**config.mk**
```make
export PLATFORM = asap7
export DESIGN_NAME = ula_8_bits_controller
export DESIGN_NICKNAME = d
export VERILOG_FILES = /design/src/rtl/ula_8_bits_controller.sv
export SDC_FILE = /design/constraint.sdc
export NUM_CORES = 1
export LEC_CHECK = 0
export ABC_CLOCK_PERIOD_IN_PS = 370
export BUFFER_PORTS_ARGS = -buffer_cell BUFx2_ASAP7_75t_R
export CORE_MARGIN = 1
export CORE_UTILIZATION = 56
export CORNER = TC
export DETAILED_ROUTE_END_ITERATION = 10
export GPL_TIMING_DRIVEN = 1
export PLACE_DENSITY = 0.95
export SKIP_LAST_GASP = 1
export SLEW_MARGIN = 10
export SYNTH_ARGS = -nofsm -noshare
export SYNTH_HDL_FRONTEND = slang
export SYNTH_SLANG_ARGS = --single-unit
```
**constraint.sdc**
```tcl
# times in ps, capacitances in fF
create_clock -name CLK -period 370 [get_ports CLK]
set_input_delay 37 -clock CLK [delete_from_list [all_inputs] [get_ports CLK]]
set_output_delay 37 -clock CLK [all_outputs]
set_load 2 [all_outputs]
```
**src/rtl/ula_8_bits_controller.sv**
```systemverilog
// Sequential front-end for ula_8_bits_structure: accumulator, carry flag, settle timer, result handshake.
// Optional overflow output OUT_OVF is built when ULA_CTRL_OVERFLOW_EN is defined.
module ula_8_bits_controller #(
    parameter int SETTLE_CYCLES = 1
) (
    input  logic       CLK,
    input  logic       RST,
    input  logic       IN_VALID,
    output logic       IN_READY,
    input  logic [2:0] IN_OP,
    input  logic       IN_USE_ACC,
    input  logic [7:0] IN_A,
    input  logic [7:0] IN_B,
    output logic [7:0] ALU_A,
    output logic [7:0] ALU_B,
    output logic [2:0] ALU_X,
    output logic       ALU_CIN,
    input  logic [7:0] ALU_S,
    input  logic       ALU_COUT,
    output logic       OUT_VALID,
    input  logic       OUT_READY,
    output logic [7:0] OUT_S,
    output logic       OUT_COUT,
    output logic       OUT_ZERO,
`ifdef ULA_CTRL_OVERFLOW_EN
    output logic       OUT_OVF,
`endif
    output logic [7:0] ACC,
    output logic [1:0] dbg_state
);

    // Both handshakes: a transfer happens on a rising edge where valid and ready are both 1;
    // the producer holds its data stable while valid is high and ready is low.

    typedef enum logic [1:0] {
        IDLE = 2'd0,
        EXEC = 2'd1,
        RESP = 2'd2
    } state_t;

    localparam logic [2:0] OP_ADD  = 3'b000;
    localparam logic [2:0] OP_SUB  = 3'b001;
    localparam logic [2:0] OP_LOAD = 3'b101;
    localparam logic [2:0] OP_ADC  = 3'b110;
    localparam logic [2:0] OP_CLR  = 3'b111;

    localparam logic [3:0] LAST_CNT = 4'(SETTLE_CYCLES - 1);

    state_t     state;
    state_t     state_nxt;
    logic [3:0] cnt;
    logic       carry;
    logic [2:0] op_q;
    logic       accept;
    logic       arith_op;

    assign accept    = IN_VALID & IN_READY;
    assign arith_op  = (op_q == OP_ADD) || (op_q == OP_SUB) || (op_q == OP_ADC);
    assign IN_READY  = (state == IDLE);
    assign OUT_VALID = (state == RESP);
    assign dbg_state = state;

    always_ff @(posedge CLK) begin
        if (RST) state <= IDLE;
        else     state <= state_nxt;
    end

    always_comb begin
        state_nxt = state;
        case (state)
            IDLE: if (accept) state_nxt = (IN_OP == OP_LOAD || IN_OP == OP_CLR) ? RESP : EXEC;
            EXEC: if (cnt == LAST_CNT) state_nxt = RESP;
            RESP: if (OUT_READY) state_nxt = IDLE;
            default: state_nxt = IDLE;
        endcase
    end

`ifdef ULA_CTRL_OVERFLOW_EN
    logic ovf_calc;
    always_comb begin
        ovf_calc = 1'b0;
        if (op_q == OP_ADD || op_q == OP_ADC)
            ovf_calc = (ALU_A[7] == ALU_B[7]) && (ALU_S[7] != ALU_A[7]);
        else if (op_q == OP_SUB)
            ovf_calc = (ALU_A[7] != ALU_B[7]) && (ALU_S[7] != ALU_A[7]);
    end
`endif

    always_ff @(posedge CLK) begin
        if (RST) begin
            ACC      <= '0;
            carry    <= 1'b0;
            ALU_A    <= '0;
            ALU_B    <= '0;
            ALU_X    <= '0;
            ALU_CIN  <= 1'b0;
            OUT_S    <= '0;
            OUT_COUT <= 1'b0;
            OUT_ZERO <= 1'b0;
            cnt      <= '0;
            op_q     <= '0;
`ifdef ULA_CTRL_OVERFLOW_EN
            OUT_OVF  <= 1'b0;
`endif
        end else if (accept) begin
            op_q <= IN_OP;
            cnt  <= '0;
            if (IN_OP == OP_LOAD || IN_OP == OP_CLR) begin
                // No ALU round trip: the result is known at the handshake.
                OUT_S    <= (IN_OP == OP_LOAD) ? IN_A : 8'h00;
                ACC      <= (IN_OP == OP_LOAD) ? IN_A : 8'h00;
                OUT_ZERO <= (IN_OP == OP_LOAD) ? (IN_A == 8'h00) : 1'b1;
                OUT_COUT <= 1'b0;
                if (IN_OP == OP_CLR) carry <= 1'b0;
`ifdef ULA_CTRL_OVERFLOW_EN
                OUT_OVF  <= 1'b0;
`endif
            end else begin
                ALU_A   <= IN_USE_ACC ? ACC : IN_A;
                ALU_B   <= IN_B;
                ALU_X   <= (IN_OP == OP_ADC) ? OP_ADD : IN_OP;
                ALU_CIN <= (IN_OP == OP_ADC) ? carry : 1'b0;
            end
        end else if (state == EXEC) begin
            cnt <= cnt + 4'd1;
            if (cnt == LAST_CNT) begin
                OUT_S    <= ALU_S;
                ACC      <= ALU_S;
                OUT_ZERO <= (ALU_S == 8'h00);
                OUT_COUT <= arith_op ? ALU_COUT : 1'b0;
                if (arith_op) carry <= ALU_COUT;
`ifdef ULA_CTRL_OVERFLOW_EN
                OUT_OVF  <= ovf_calc;
`endif
            end
        end
    end

endmodule

```
# --- Yosys cells after proc, flatten, opt, wreduce, memory -nomap -nowiden ---
# Cells that the tools add are included.
op_classes:
  add_sub_neg: 1
  n_eq_ne: 12
  mux: 29
  n_bitwise: 2
  n_reduce_logical: 16
ops:
  columns: ["cell", "n"]
  rows:
  - ["8-bit two-way mux", 6]
  - ["1-bit two-way mux", 17]
  - ["8-bit zero test", 2]
  - ["3-bit == test, second input constant", 4]
  - ["2-bit two-way mux", 4]
  - ["2-bit by 1-bit inequality test with 1-bit output, second input constant", 4]
  - ["2-bit case mux with 3 select lines", 1]
  - ["3-bit AND reduction", 2]
  - ["2-bit nonzero test", 3]
  - ["5-bit AND reduction", 1]
  - ["4-bit by 1-bit adder with 4-bit output, second input constant", 1]
  - ["4-bit zero test", 1]
  - ["3-bit by 1-bit == test with 1-bit output, second input constant", 1]
  - ["3-bit zero test", 1]
  - ["1-bit logical OR", 3]
  - ["3-bit two-way mux", 1]
  - ["2-bit by 1-bit == test with 1-bit output, second input constant", 1]
  - ["2-bit == test, second input constant", 1]
  - ["2-bit zero test", 1]
  - ["2-bit inequality test, second input constant", 1]
  - ["2-bit AND reduction", 1]
  - ["2-bit OR reduction", 1]
  - ["1-bit AND", 1]
  - ["1-bit NOT", 1]
totals:
  ff_bits: 40
  inputBits: 33
  output_inout_bits: 42
  word_cells: 71

# --- Logic depth before layout (Yosys ltp) ---
# Gate-level depths: netlist (run 1).
depth:
  ltp_word: 7
  depth_mapped: 6
  mapped_depth_nobuf: 4

# --- Least setup slack after synthesis (run 1) ---
# OpenSTA, ideal clock, no wires.
synth_timing:
  kind: "reg2reg"
  startpoint: "register state[0], in the netlist dbg_state[0]"
  endpoint: "register ACC[7]"
  setup_time_ps: 21.6
  arrival_ps: 210.9
  required_time_ps: 348.4
  path_slack_ps: 137.5
  stages_incl_launch_ff: 7
  path_buffers: 2
  synth_period_minus_slack_ps: 232.5
  cell_sequence: "DFFHQNx1 > BUFx6f > AND3x2 > AO33x2 > BUFx6f > OA211x2 > AOI211x1"
synth_between:
  elab_chain_len: 4
  word_cells_on_any_way: 8
  classes_between: "eq/ne: 2; mux: 1; bitwise: 1; reduce/logical: 4"
synth_rtl:
  columns: ["item", "line_no", "rtl"]
  rows:
  - ["from (decl)", "49", "state_t state;"]
  - ["from (signal assigned)", "65", "else state <= state_nxt;"]
  - ["2-bit zero test", "59", "assign IN_READY = (state == IDLE);"]
  - ["1-bit AND", "57", "assign accept = IN_VALID & IN_READY;"]
  - ["2-bit by 1-bit inequality test with 1-bit output (no source line) / 2-bit nonzero test (equally long branches)", null, null]
  - ["3-bit AND reduction (no source line)", null, null]
  - ["to (signal assigned)", "111", "ACC <= (IN_OP == OP_LOAD) ? IN_A : 8'h00;"]
  - ["to (decl)", "28", "output logic [7:0] ACC,"]
# Several ways; a longest one is shown, not always the timed one.
# A chain may end at the register's enable or synchronous reset.

# --- Worst setup path after layout (run 1) ---
layout_timing:
  startpoint: "register state[0], in the netlist dbg_state[0]"
  endpoint: "register ACC[3]"
# The elaborated chain is that of the path after synthesis.

==> impl_metrics.py, run 1 <==
metrics = {
    "clocking": {
        "insertion_delay_ps": 55,
        "hold_buffers": 0,
        "cts_root_buf": "BUFx2",
        "ctsResizeCount": 0,
        "numCtsBuffers": 5,
        "cts_tree": "done",
        "clk_pin_slew_ps": 35,
        "cts_buffer_depth": 2,
        "post_cts.repair.setup_buffers": 0,
        "htreeDepth": 2,
        "cts_sinks": 40,
    },
    "floorplanning": {
        "initial_core_util_pct": 58.5,
        "dieWidth_microns": 9.26,
        "die_area_sq_um": 85.7,
        "ios": 75,
        "fp.dieH_microns": 9.26,
        "rows": 26,
        "core_sq_um": 50.4,
    },
    "placed_design": {
        "hpwl_microns": 467,
        "gp_congestion": 0.529,
        "place_area_sq_um": 35.1,
        "port_buffers": 74,
    },
    "synthesis": {
        "yosysTopAreaCell": "DFFHQNx1",
        "synth_flop_cell": "DFFHQNx1",
        "synth_comb_area_leader": "compound AO/OA/AOI/OAI gates",
        "synth_adder_area_share_pct": 0,
        "async_reset_ff_share_pct": 0,
        "yosysSeqAreaShare_pct": 39.5,
        "synth_seq_cells": 40,
        "syn_nets": 263,
        "synth_simple_gate_area_share_pct": 19.3,
        "yosys-top-cells-area": "DFFHQNx1, AOI211x1, OA211x2",
        "syn_inst": 230,
        "yosys_warnings": 1,
        "synth_compound_area_share_pct": 28.6,
        "synth.most_common_cell": "INVx1",
        "synth-xor-area-share_pct": 0.544,
        "post-synth-top-area-fraction_pct": 39.5,
        "syn_area_sq_um": 29.5,
        "ys_types": 28,
        "synth_commonest_cells": "INVx1, DFFHQNx1, OA211x2, NAND2x1, AOI211x1",
        "syn_avg_cell_area_sq_um": 0.128,
    },
    "drt": {
        "route.vias.total": 2307,
        "via_per_inst": 6.63,
        "drt_iter0_markers": 62,
        "drt-m2-wl_microns": 196,
        "wl_m3_microns": 290,
        "detail_route.wl_per_cell_microns": 1.72,
        "ant_nets": 0,
        "remaining_drc_errors": 0,
        "drt_wl_total_microns": 598,
        "wl_m4_microns": 53,
        "dr.pass1.iters": 3,
    },
    "power_and_ir_drop": {
        "power_density_nw_per_um2": 8150,
        "switching_share_pct": 30.8,
        "clockPowerShare_pct": 22.2,
        "ir_worst_vdd_uv": 1930,
        "power_frac_seq_pct": 51.3,
        "p_comb_share_pct": 26.4,
        "p_int_mw": 0.201,
        "power.switching_mw": 0.0897,
        "leakagePower_nw": 29.1,
    },
    "setup_path": {
        "start_kind": "register",
        "crit_chain": "AND3x2 -> AO33x2 -> OA211x2 -> AOI211x1",
        "required_ps": 408,
        "crit_fanout": 13,
        "arrival_ps": 325,
        "critPathSlowestCell": "DFFHQNx1",
        "cpPeakStageDelay_ps": 94,
        "crit_type": "reg2reg",
        "critical_path.top_delay_family": "compound AO/OA/AOI/OAI gates",
        "cp-end-kind": "register",
        "critPathBufInv": 0,
    },
    "layout": {
        "drive_gt1_share_pct": 43.6,
        "area_growth_pct": 21.1,
        "design_area_sq_um": 35.7,
        "nets": 328,
        "diodes": 0,
    },
    "timing": {
        "worst_pin_slew_ps": 132,
        "fmax_mhz": 3490,
        "slew_violations": 0,
        "relSlewSlack_pct": 58.6,
        "hold_viol": 0,
        "fin_crit_sh_pct": 77.4,
        "fin_crit_ps": 286,
        "finalSetupTns_ps": 0,
        "setup_viol": 0,
        "rsz0062_at_grt": "no",
        "fin_skew_ps": 5.15,
    },
    "hold_path": {
        "hold_path.class": "in2reg",
    },
    "outcome": {
        "status": "finished clean",
    },
    "grt": {
        "grt-ovfl-total": 0,
        "grt_pass1_wl_microns": 987,
        "grt_pass1_vias": 2325,
        "grt_usage_pct": 8.83,
        "grt_max_degree": 22,
    },
    "run": {
        "cap_violations": 0,
    },
}
## placed cells by master (no fill, tap or decap), types with 3 or more instances in the layout
| cell type | n |
|---|---|
| NAND2x1 | 21 |
| BUFx3 | 3 |
| NOR2x1 | 9 |
| OA211x2 | 25 |
| AOI21x1 | 3 |
| AOI211x1 | 17 |
| BUFx2 | 81 |
| AND2x2 | 8 |
| OR3x1 | 4 |
| OR4x1 | 6 |
| OA21x2 | 5 |
| DFFHQNx1 | 40 |
| AO21x1 | 10 |
| AND3x1 | 5 |
| INVx1 | 43 |
## cell families after synthesis
group / after synthesis
AOI/OAI and AO/OA: 66
xor gates and xnor gates: 1
buffers and inverters: 63
DFF: 40
and+or+nand+nor: 60
## power groups by stage
stage	clock [mW]	combinational, mW	sequential [mW]
after detailed placement	0	0.0769	0.155
after CTS	0.0648	0.0772	0.149
after global routing	0.0686	0.0806	0.150
after global placement	0	0.0761	0.155
after floorplan	0	0.0573	0.153
final	0.0647	0.0769	0.149
## worst paths after layout
check | startpoint | endpoint | slack [ps] | cells after the start
max | dbg_state[0] | ACC[3] | 84 | 4
min | OUT_READY | dbg_state[1] | 4 | 3
max reg2reg | dbg_state[0] | ACC[3] | 84 | 4
min reg2reg | op_q[0] | op_q[0] | 53 | 1
## metrics by stage
step | instances | total power, mW | util (%) | worst slack [ps] | hold slack (ps)
floorplan | 230 | 0.210 | - | 137 | 32.7
global placement | 340 | 0.231 | 69.6 | 91.7 | 54.0
detailed placement | 340 | 0.232 | 69.6 | 87.4 | 54.3
CTS | 348 | 0.291 | 70.8 | 84.8 | 3.37
global route | 348 | 0.299 | 70.8 | 75.1 | 1.66
finish | 348 | 0.291 | 70.8 | 83.6 | 3.95
## state kept, by name (all words and copies together), names as in the netlist
register   flops
op_q           3
carry          1
ALU_X          3
OUT_ZERO       1
OUT_COUT       1
ALU_CIN        1
dbg_state      2
ALU_A          8
ACC            8
cnt            4
ALU_B          8
## routing by layer
metal	global-route usage, %	share of wire [%]
M7	0	0
M6	0	0
M5	5.92	9.7
M4	2.83	8.9
M3	17.9	48
M2	16.6	33
## final cells by class
| type | count | area (sq um) |
|---|---|---|
| Sequential cell | 40 | 11.7 |
| Fill cell | 268 | 14.7 |
| Inverter | 44 | 1.94 |
| Multi-Input combinational cell | 127 | 14.3 |
| Clock buffer | 8 | 0.627 |
| Timing Repair Buffer | 77 | 5.66 |
| Tap cell | 52 | 1.52 |
## worst min-delay path, cell delays in order
cell	delay, ps
BUFx2	14
OR3x1	16
AOI21x1	9
Power figures use the tool's default switching activity.
==> run 2: changes to the inputs <==
ABC_CLOCK_PERIOD_IN_PS = 290   (was 370)
CORE_UTILIZATION = 52   (was 56)
PLACE_DENSITY = 0.92   (was 0.95)
clock period = 290 ps   (was 370 ps; I/O delays follow)
==> run 2 against run 1 <==
Non-clock buffer count increased by 10. Final cell count rose by 3.4%. Die area increased by 6.0%. Sequential power increased by 28%. Register-to-register slack got worse by 46 ps. Largest cell class unchanged. Largest power group unchanged.
==> impl_metrics.py, run 2 (same netlist as run 1, synthesis figures left out) <==
metrics = {
    "timing": {
        "fin_ws_ps": 27.1,
        "rsz0062_at_grt": "no",
        "setup_viol": 0,
        "hold_viol": 0,
        "slew_violations": 0,
        "relSlewSlack_pct": 58.7,
        "fin_crit_sh_pct": 90.7,
        "worst_pin_slew_ps": 132,
        "finalSetupTns_ps": 0,
        "fin_crit_ps": 263,
        "fin_skew_ps": 6.48,
        "fmax_mhz": 3800,
    },
    "clocking": {
        "cts_root_buf": "BUFx2",
        "ctsResizeCount": 0,
        "cts_tree": "done",
        "insertion_delay_ps": 55,
        "post_cts.repair.setup_buffers": 0,
        "clk_pin_slew_ps": 35,
        "numCtsBuffers": 5,
        "cts_sinks": 40,
        "htreeDepth": 2,
        "cts_buffer_depth": 2,
    },
    "placed_design": {
        "dp.cells": 344,
        "port_buffers": 74,
        "hpwl_microns": 480,
        "pre_cts_ws_ps": 43.1,
        "gp_congestion": 0.515,
    },
    "power_and_ir_drop": {
        "leakagePower_nw": 30.1,
        "power_density_nw_per_um2": 10500,
        "ir_worst_vdd_uv": 2540,
        "power_mw": 0.383,
    },
    "drt": {
        "via_per_inst": 6.63,
        "drt_wl_total_microns": 634,
        "drt-m2-wl_microns": 210,
        "ant_nets": 0,
        "route.vias.total": 2386,
        "wl_m4_microns": 59,
        "drt_iter0_markers": 78,
        "detail_route.wl_per_cell_microns": 1.76,
        "dr.pass1.iters": 2,
        "remaining_drc_errors": 0,
        "wl_m3_microns": 302,
    },
    "setup_path": {
        "critPathBufInv": 2,
        "crit_chain": "INVx1 -> AND2x2 -> BUFx2",
        "cp-end-kind": "primary output",
        "required_ps": 261,
        "start_kind": "register",
        "arrival_ps": 234,
        "crit_fanout": 7,
        "critPathSlowestCell": "DFFHQNx1",
        "critical_path.top_delay_family": "flip-flops",
        "cpPeakStageDelay_ps": 86,
        "crit_type": "reg2out",
    },
    "layout": {
        "diodes": 0,
        "final_cell_mix": "BUFx2, INVx1, DFFHQNx1",
        "fillers": 284,
        "fin_cells": 360,
        "multi_input_area_sq_um": 14.3,
        "nets": 338,
        "regArea_sq_um": 11.7,
        "area_growth_pct": 24.1,
        "mostFrequentLayoutCell": "BUFx2",
        "reg.largest.list": "ACC: 8 flops, ALU_A: 8 flops, ALU_B: 8 flops",
        "fin_util_pct": 67.4,
        "drive_gt1_share_pct": 45.4,
    },
    "floorplanning": {
        "fp.dieH_microns": 9.53,
        "die_area_sq_um": 90.8,
        "ios": 75,
        "rows": 27,
        "initial_core_util_pct": 54.3,
        "dieWidth_microns": 9.53,
        "core_sq_um": 54.3,
    },
    "outcome": {
        "status": "finished clean",
    },
    "grt": {
        "grt_usage_pct": 8.49,
        "grt_max_degree": 22,
        "grt-ovfl-total": 0,
        "grt_pass1_wl_microns": 979,
        "grt_pass1_vias": 2244,
    },
    "run": {
        "cap_violations": 0,
    },
    "hold_path": {
        "hold_path.class": "in2reg",
    },
}
-- run 2: cell types whose count changed in the layout (fill, tap and decap cells not counted) --
cell,delta
BUFx3,+2
INVx3,+1
BUFx10,+1
BUFx2,+7
BUFx4f,-1
-- run 2: worst paths after layout --
path         depth (start not counted)  slack [ps]        end    startpoint
max                                  3          27  OUT_VALID  dbg_state[1]
min                                  2           3   ALU_B[5]       IN_B[5]
max reg2reg                          5          37   ALU_A[3]  dbg_state[1]
min reg2reg                          1          53    op_q[0]       op_q[0]
-- run 2: per-layer routing --
metal	global-route usage [%]	share of wire [%]	up-vias
M1	-	-	925
M2	16.5	33	1233
M3	16.9	48	166
M4	2.94	9.3	62
M5	5.28	9.8	0
M6	0	0	0
M7	0	0	-
-- run 2: cell type report --
class	count	share of cell area, %
flip-flops and latches	40	31.9
inverters	44	5.30
repair buffers	87	17.5
well taps	54	4.30
clock buffers	7	1.75
multi-input cells	127	39.1
clock inverters	1	0.199
-- run 2: timing repair --
action,in CTS,in global routing
setup endpoints to repair,0,0
endpoints found under the hold margin,4,4
hold buffers,4,4
-- run 2: through the flow --
step	area (sq um)	hold slack (ps)
after floorplan	29.5	24.7
after global placement	35.3	54.0
after detailed placement	35.3	54.0
after CTS	36.3	0.515
after global routing	36.6	1.06
final	36.6	3.33
-- run 2: worst reg2reg max path, stage by stage (launching register included) --
cell	delay [ps]
DFFHQNx1	84
AND3x2	34
BUFx3	27
AND2x2	35
OA211x2	43
AOI211x1	15
-- run 2: power by group --
| part | switching, mW | total (mW) | internal, mW |
|---|---|---|---|
| Clock | 0.0540 | 0.0908 | 0.0368 |
| Combinational | 0.0543 | 0.102 | 0.0479 |
| Sequential | 0.00940 | 0.190 | 0.181 |
| Total | 0.118 | 0.383 | 0.265 |
==> run 3: changes to the inputs <==
ABC_CLOCK_PERIOD_IN_PS = 278   (was 290)
clock period = 278 ps   (was 290 ps; I/O delays follow)
==> run 3 against run 2 <==
Design area is 0.32% higher. Sequential cell count stayed put. Sequential power grew 4%. Clock skew grew 0.30 ps. Non-clock buffer count is 2 higher. Via count fell by 0.75%. Register-to-register slack got worse by 16 ps. Combinational power is 5% higher. Global-route usage rose by 0.11 points. Critical path depth up 1. First-iteration DRC count down 40%. Clock-buffer cell count unchanged. Critical endpoint unchanged. Largest power group unchanged.
==> impl_metrics.py, run 3 (same netlist as run 1, synthesis figures left out) <==
metrics = {
    "layout": {
        "reg.largest.list": "ACC: 8 flops, ALU_A: 8 flops, ALU_B: 8 flops",
        "final_cell_mix": "BUFx2, INVx1, DFFHQNx1",
        "nets": 340,
        "area_growth_pct": 24.5,
        "mostFrequentLayoutCell": "BUFx2",
        "fillers": 274,
        "drive_gt1_share_pct": 45.8,
        "diodes": 0,
    },
    "clocking": {
        "clk_pin_slew_ps": 38,
        "cts_root_buf": "BUFx2",
        "numCtsBuffers": 5,
        "cts_buffer_depth": 2,
        "insertion_delay_ps": 55,
        "htreeDepth": 2,
        "cts_sinks": 40,
        "post_cts.repair.setup_buffers": 0,
        "cts_tree": "done",
    },
    "timing": {
        "rsz0062_at_grt": "no",
        "finalSetupTns_ps": 0,
        "fin_crit_ps": 266,
        "fin_crit_sh_pct": 95.6,
        "setup_viol": 0,
        "fmax_mhz": 3760,
        "relSlewSlack_pct": 58.1,
        "slew_violations": 0,
        "hold_viol": 0,
        "fin_ws_ps": 12.2,
        "fin_skew_ps": 6.77,
        "worst_pin_slew_ps": 134,
    },
    "run": {
        "cap_violations": 0,
    },
    "drt": {
        "route.vias.total": 2368,
        "ant_nets": 0,
        "drt_wl_total_microns": 627,
        "remaining_drc_errors": 0,
        "via_per_inst": 6.54,
        "drt_iter0_markers": 47,
        "detail_route.wl_per_cell_microns": 1.73,
        "dr.pass1.iters": 3,
    },
    "grt": {
        "grt_pass1_wl_microns": 991,
        "grt_pass1_vias": 2236,
        "grt_max_degree": 22,
        "grt-ovfl-total": 0,
        "grt_usage_pct": 8.59,
    },
    "setup_path": {
        "crit_type": "reg2out",
        "arrival_ps": 238,
        "cp-end-kind": "primary output",
        "required_ps": 250,
        "start_kind": "register",
        "crit_fanout": 7,
    },
    "power_and_ir_drop": {
        "clockPowerShare_pct": 22.7,
        "power.switching_mw": 0.123,
        "switching_share_pct": 31.2,
        "p_int_mw": 0.272,
        "power_density_nw_per_um2": 10800,
        "leakagePower_nw": 30.2,
        "power_frac_seq_pct": 50.2,
        "p_comb_share_pct": 27.1,
        "ir_worst_vdd_uv": 3240,
    },
    "placed_design": {
        "port_buffers": 74,
        "gp_congestion": 0.506,
        "hpwl_microns": 490,
        "pre_cts_ws_ps": 32.8,
    },
    "floorplanning": {
        "die_area_sq_um": 90.8,
        "ios": 75,
        "dieWidth_microns": 9.53,
        "rows": 27,
        "core_sq_um": 54.3,
        "fp.dieH_microns": 9.53,
        "initial_core_util_pct": 54.3,
    },
    "outcome": {
        "status": "finished clean",
    },
    "hold_path": {
        "hold_path.class": "in2reg",
    },
}
==> run 3: timing repair <==
action | CTS | global route
hold endpoints to repair | 6 | 3
resized for setup | 0 | 0
hold buffers | 6 | 3
==> run 3: layout make-up <==
| type | instances | area (sq um) | area share (%) |
|---|---|---|---|
| Clock buffer | 7 | 0.598 | 1.63 |
| Clock inverter | 1 | 0.0729 | 0.198 |
| Inverter | 44 | 1.94 | 5.28 |
| Multi-Input combinational cell | 127 | 14.3 | 38.9 |
| Sequential cell | 40 | 11.7 | 31.8 |
| Tap cell | 54 | 1.57 | 4.29 |
| Timing Repair Buffer | 89 | 6.58 | 17.9 |
==> run 3: critical path, stage by stage, from the launching register on <==
cell and delay, ps:
DFFHQNx1 86, INVx1 26, BUFx3 28, AND2x2 21, BUFx2 21
==> run 3: path summary, 6_finish.rpt <==
| path | from | end | slack, ps | cells after the start |
|---|---|---|---|---|
| max reg2reg | dbg_state[1] | ALU_A[1] | 21 | 5 |
| min reg2reg | op_q[0] | op_q[0] | 53 | 1 |
| max | dbg_state[1] | OUT_VALID | 12 | 4 |
| min | ALU_COUT | OUT_COUT | 7 | 3 |
==> run 3: stage by stage <==
step	std cells	hold WS (ps)	util, %	cell area, sq um	power [mW]
final	362	6.87	67.6	36.7	0.395
after CTS	359	0.686	67.2	36.5	0.395
after global placement	345	53.9	65.2	35.4	0.309
after global routing	362	4.26	67.6	36.7	0.406
after floorplan	230	23.5	-	29.5	0.280
after detailed placement	345	54.4	65.2	35.4	0.311
==> run 3: power by group through the flow <==
stage	logic (mW)	registers [mW]	clock network [mW]
final	0.107	0.198	0.0895
after global routing	0.112	0.199	0.0943
after CTS	0.107	0.198	0.0895
after detailed placement	0.105	0.206	0
after global placement	0.104	0.206	0
after floorplan	0.0762	0.203	0
==> run 3: per-layer routing <==
metal | routed length [microns] | track usage (%)
M2 | 197 | 16.0
M3 | 311 | 17.4
M4 | 57 | 3.12
M5 | 61 | 5.61
M6 | 0 | 0
M7 | 0 | 0
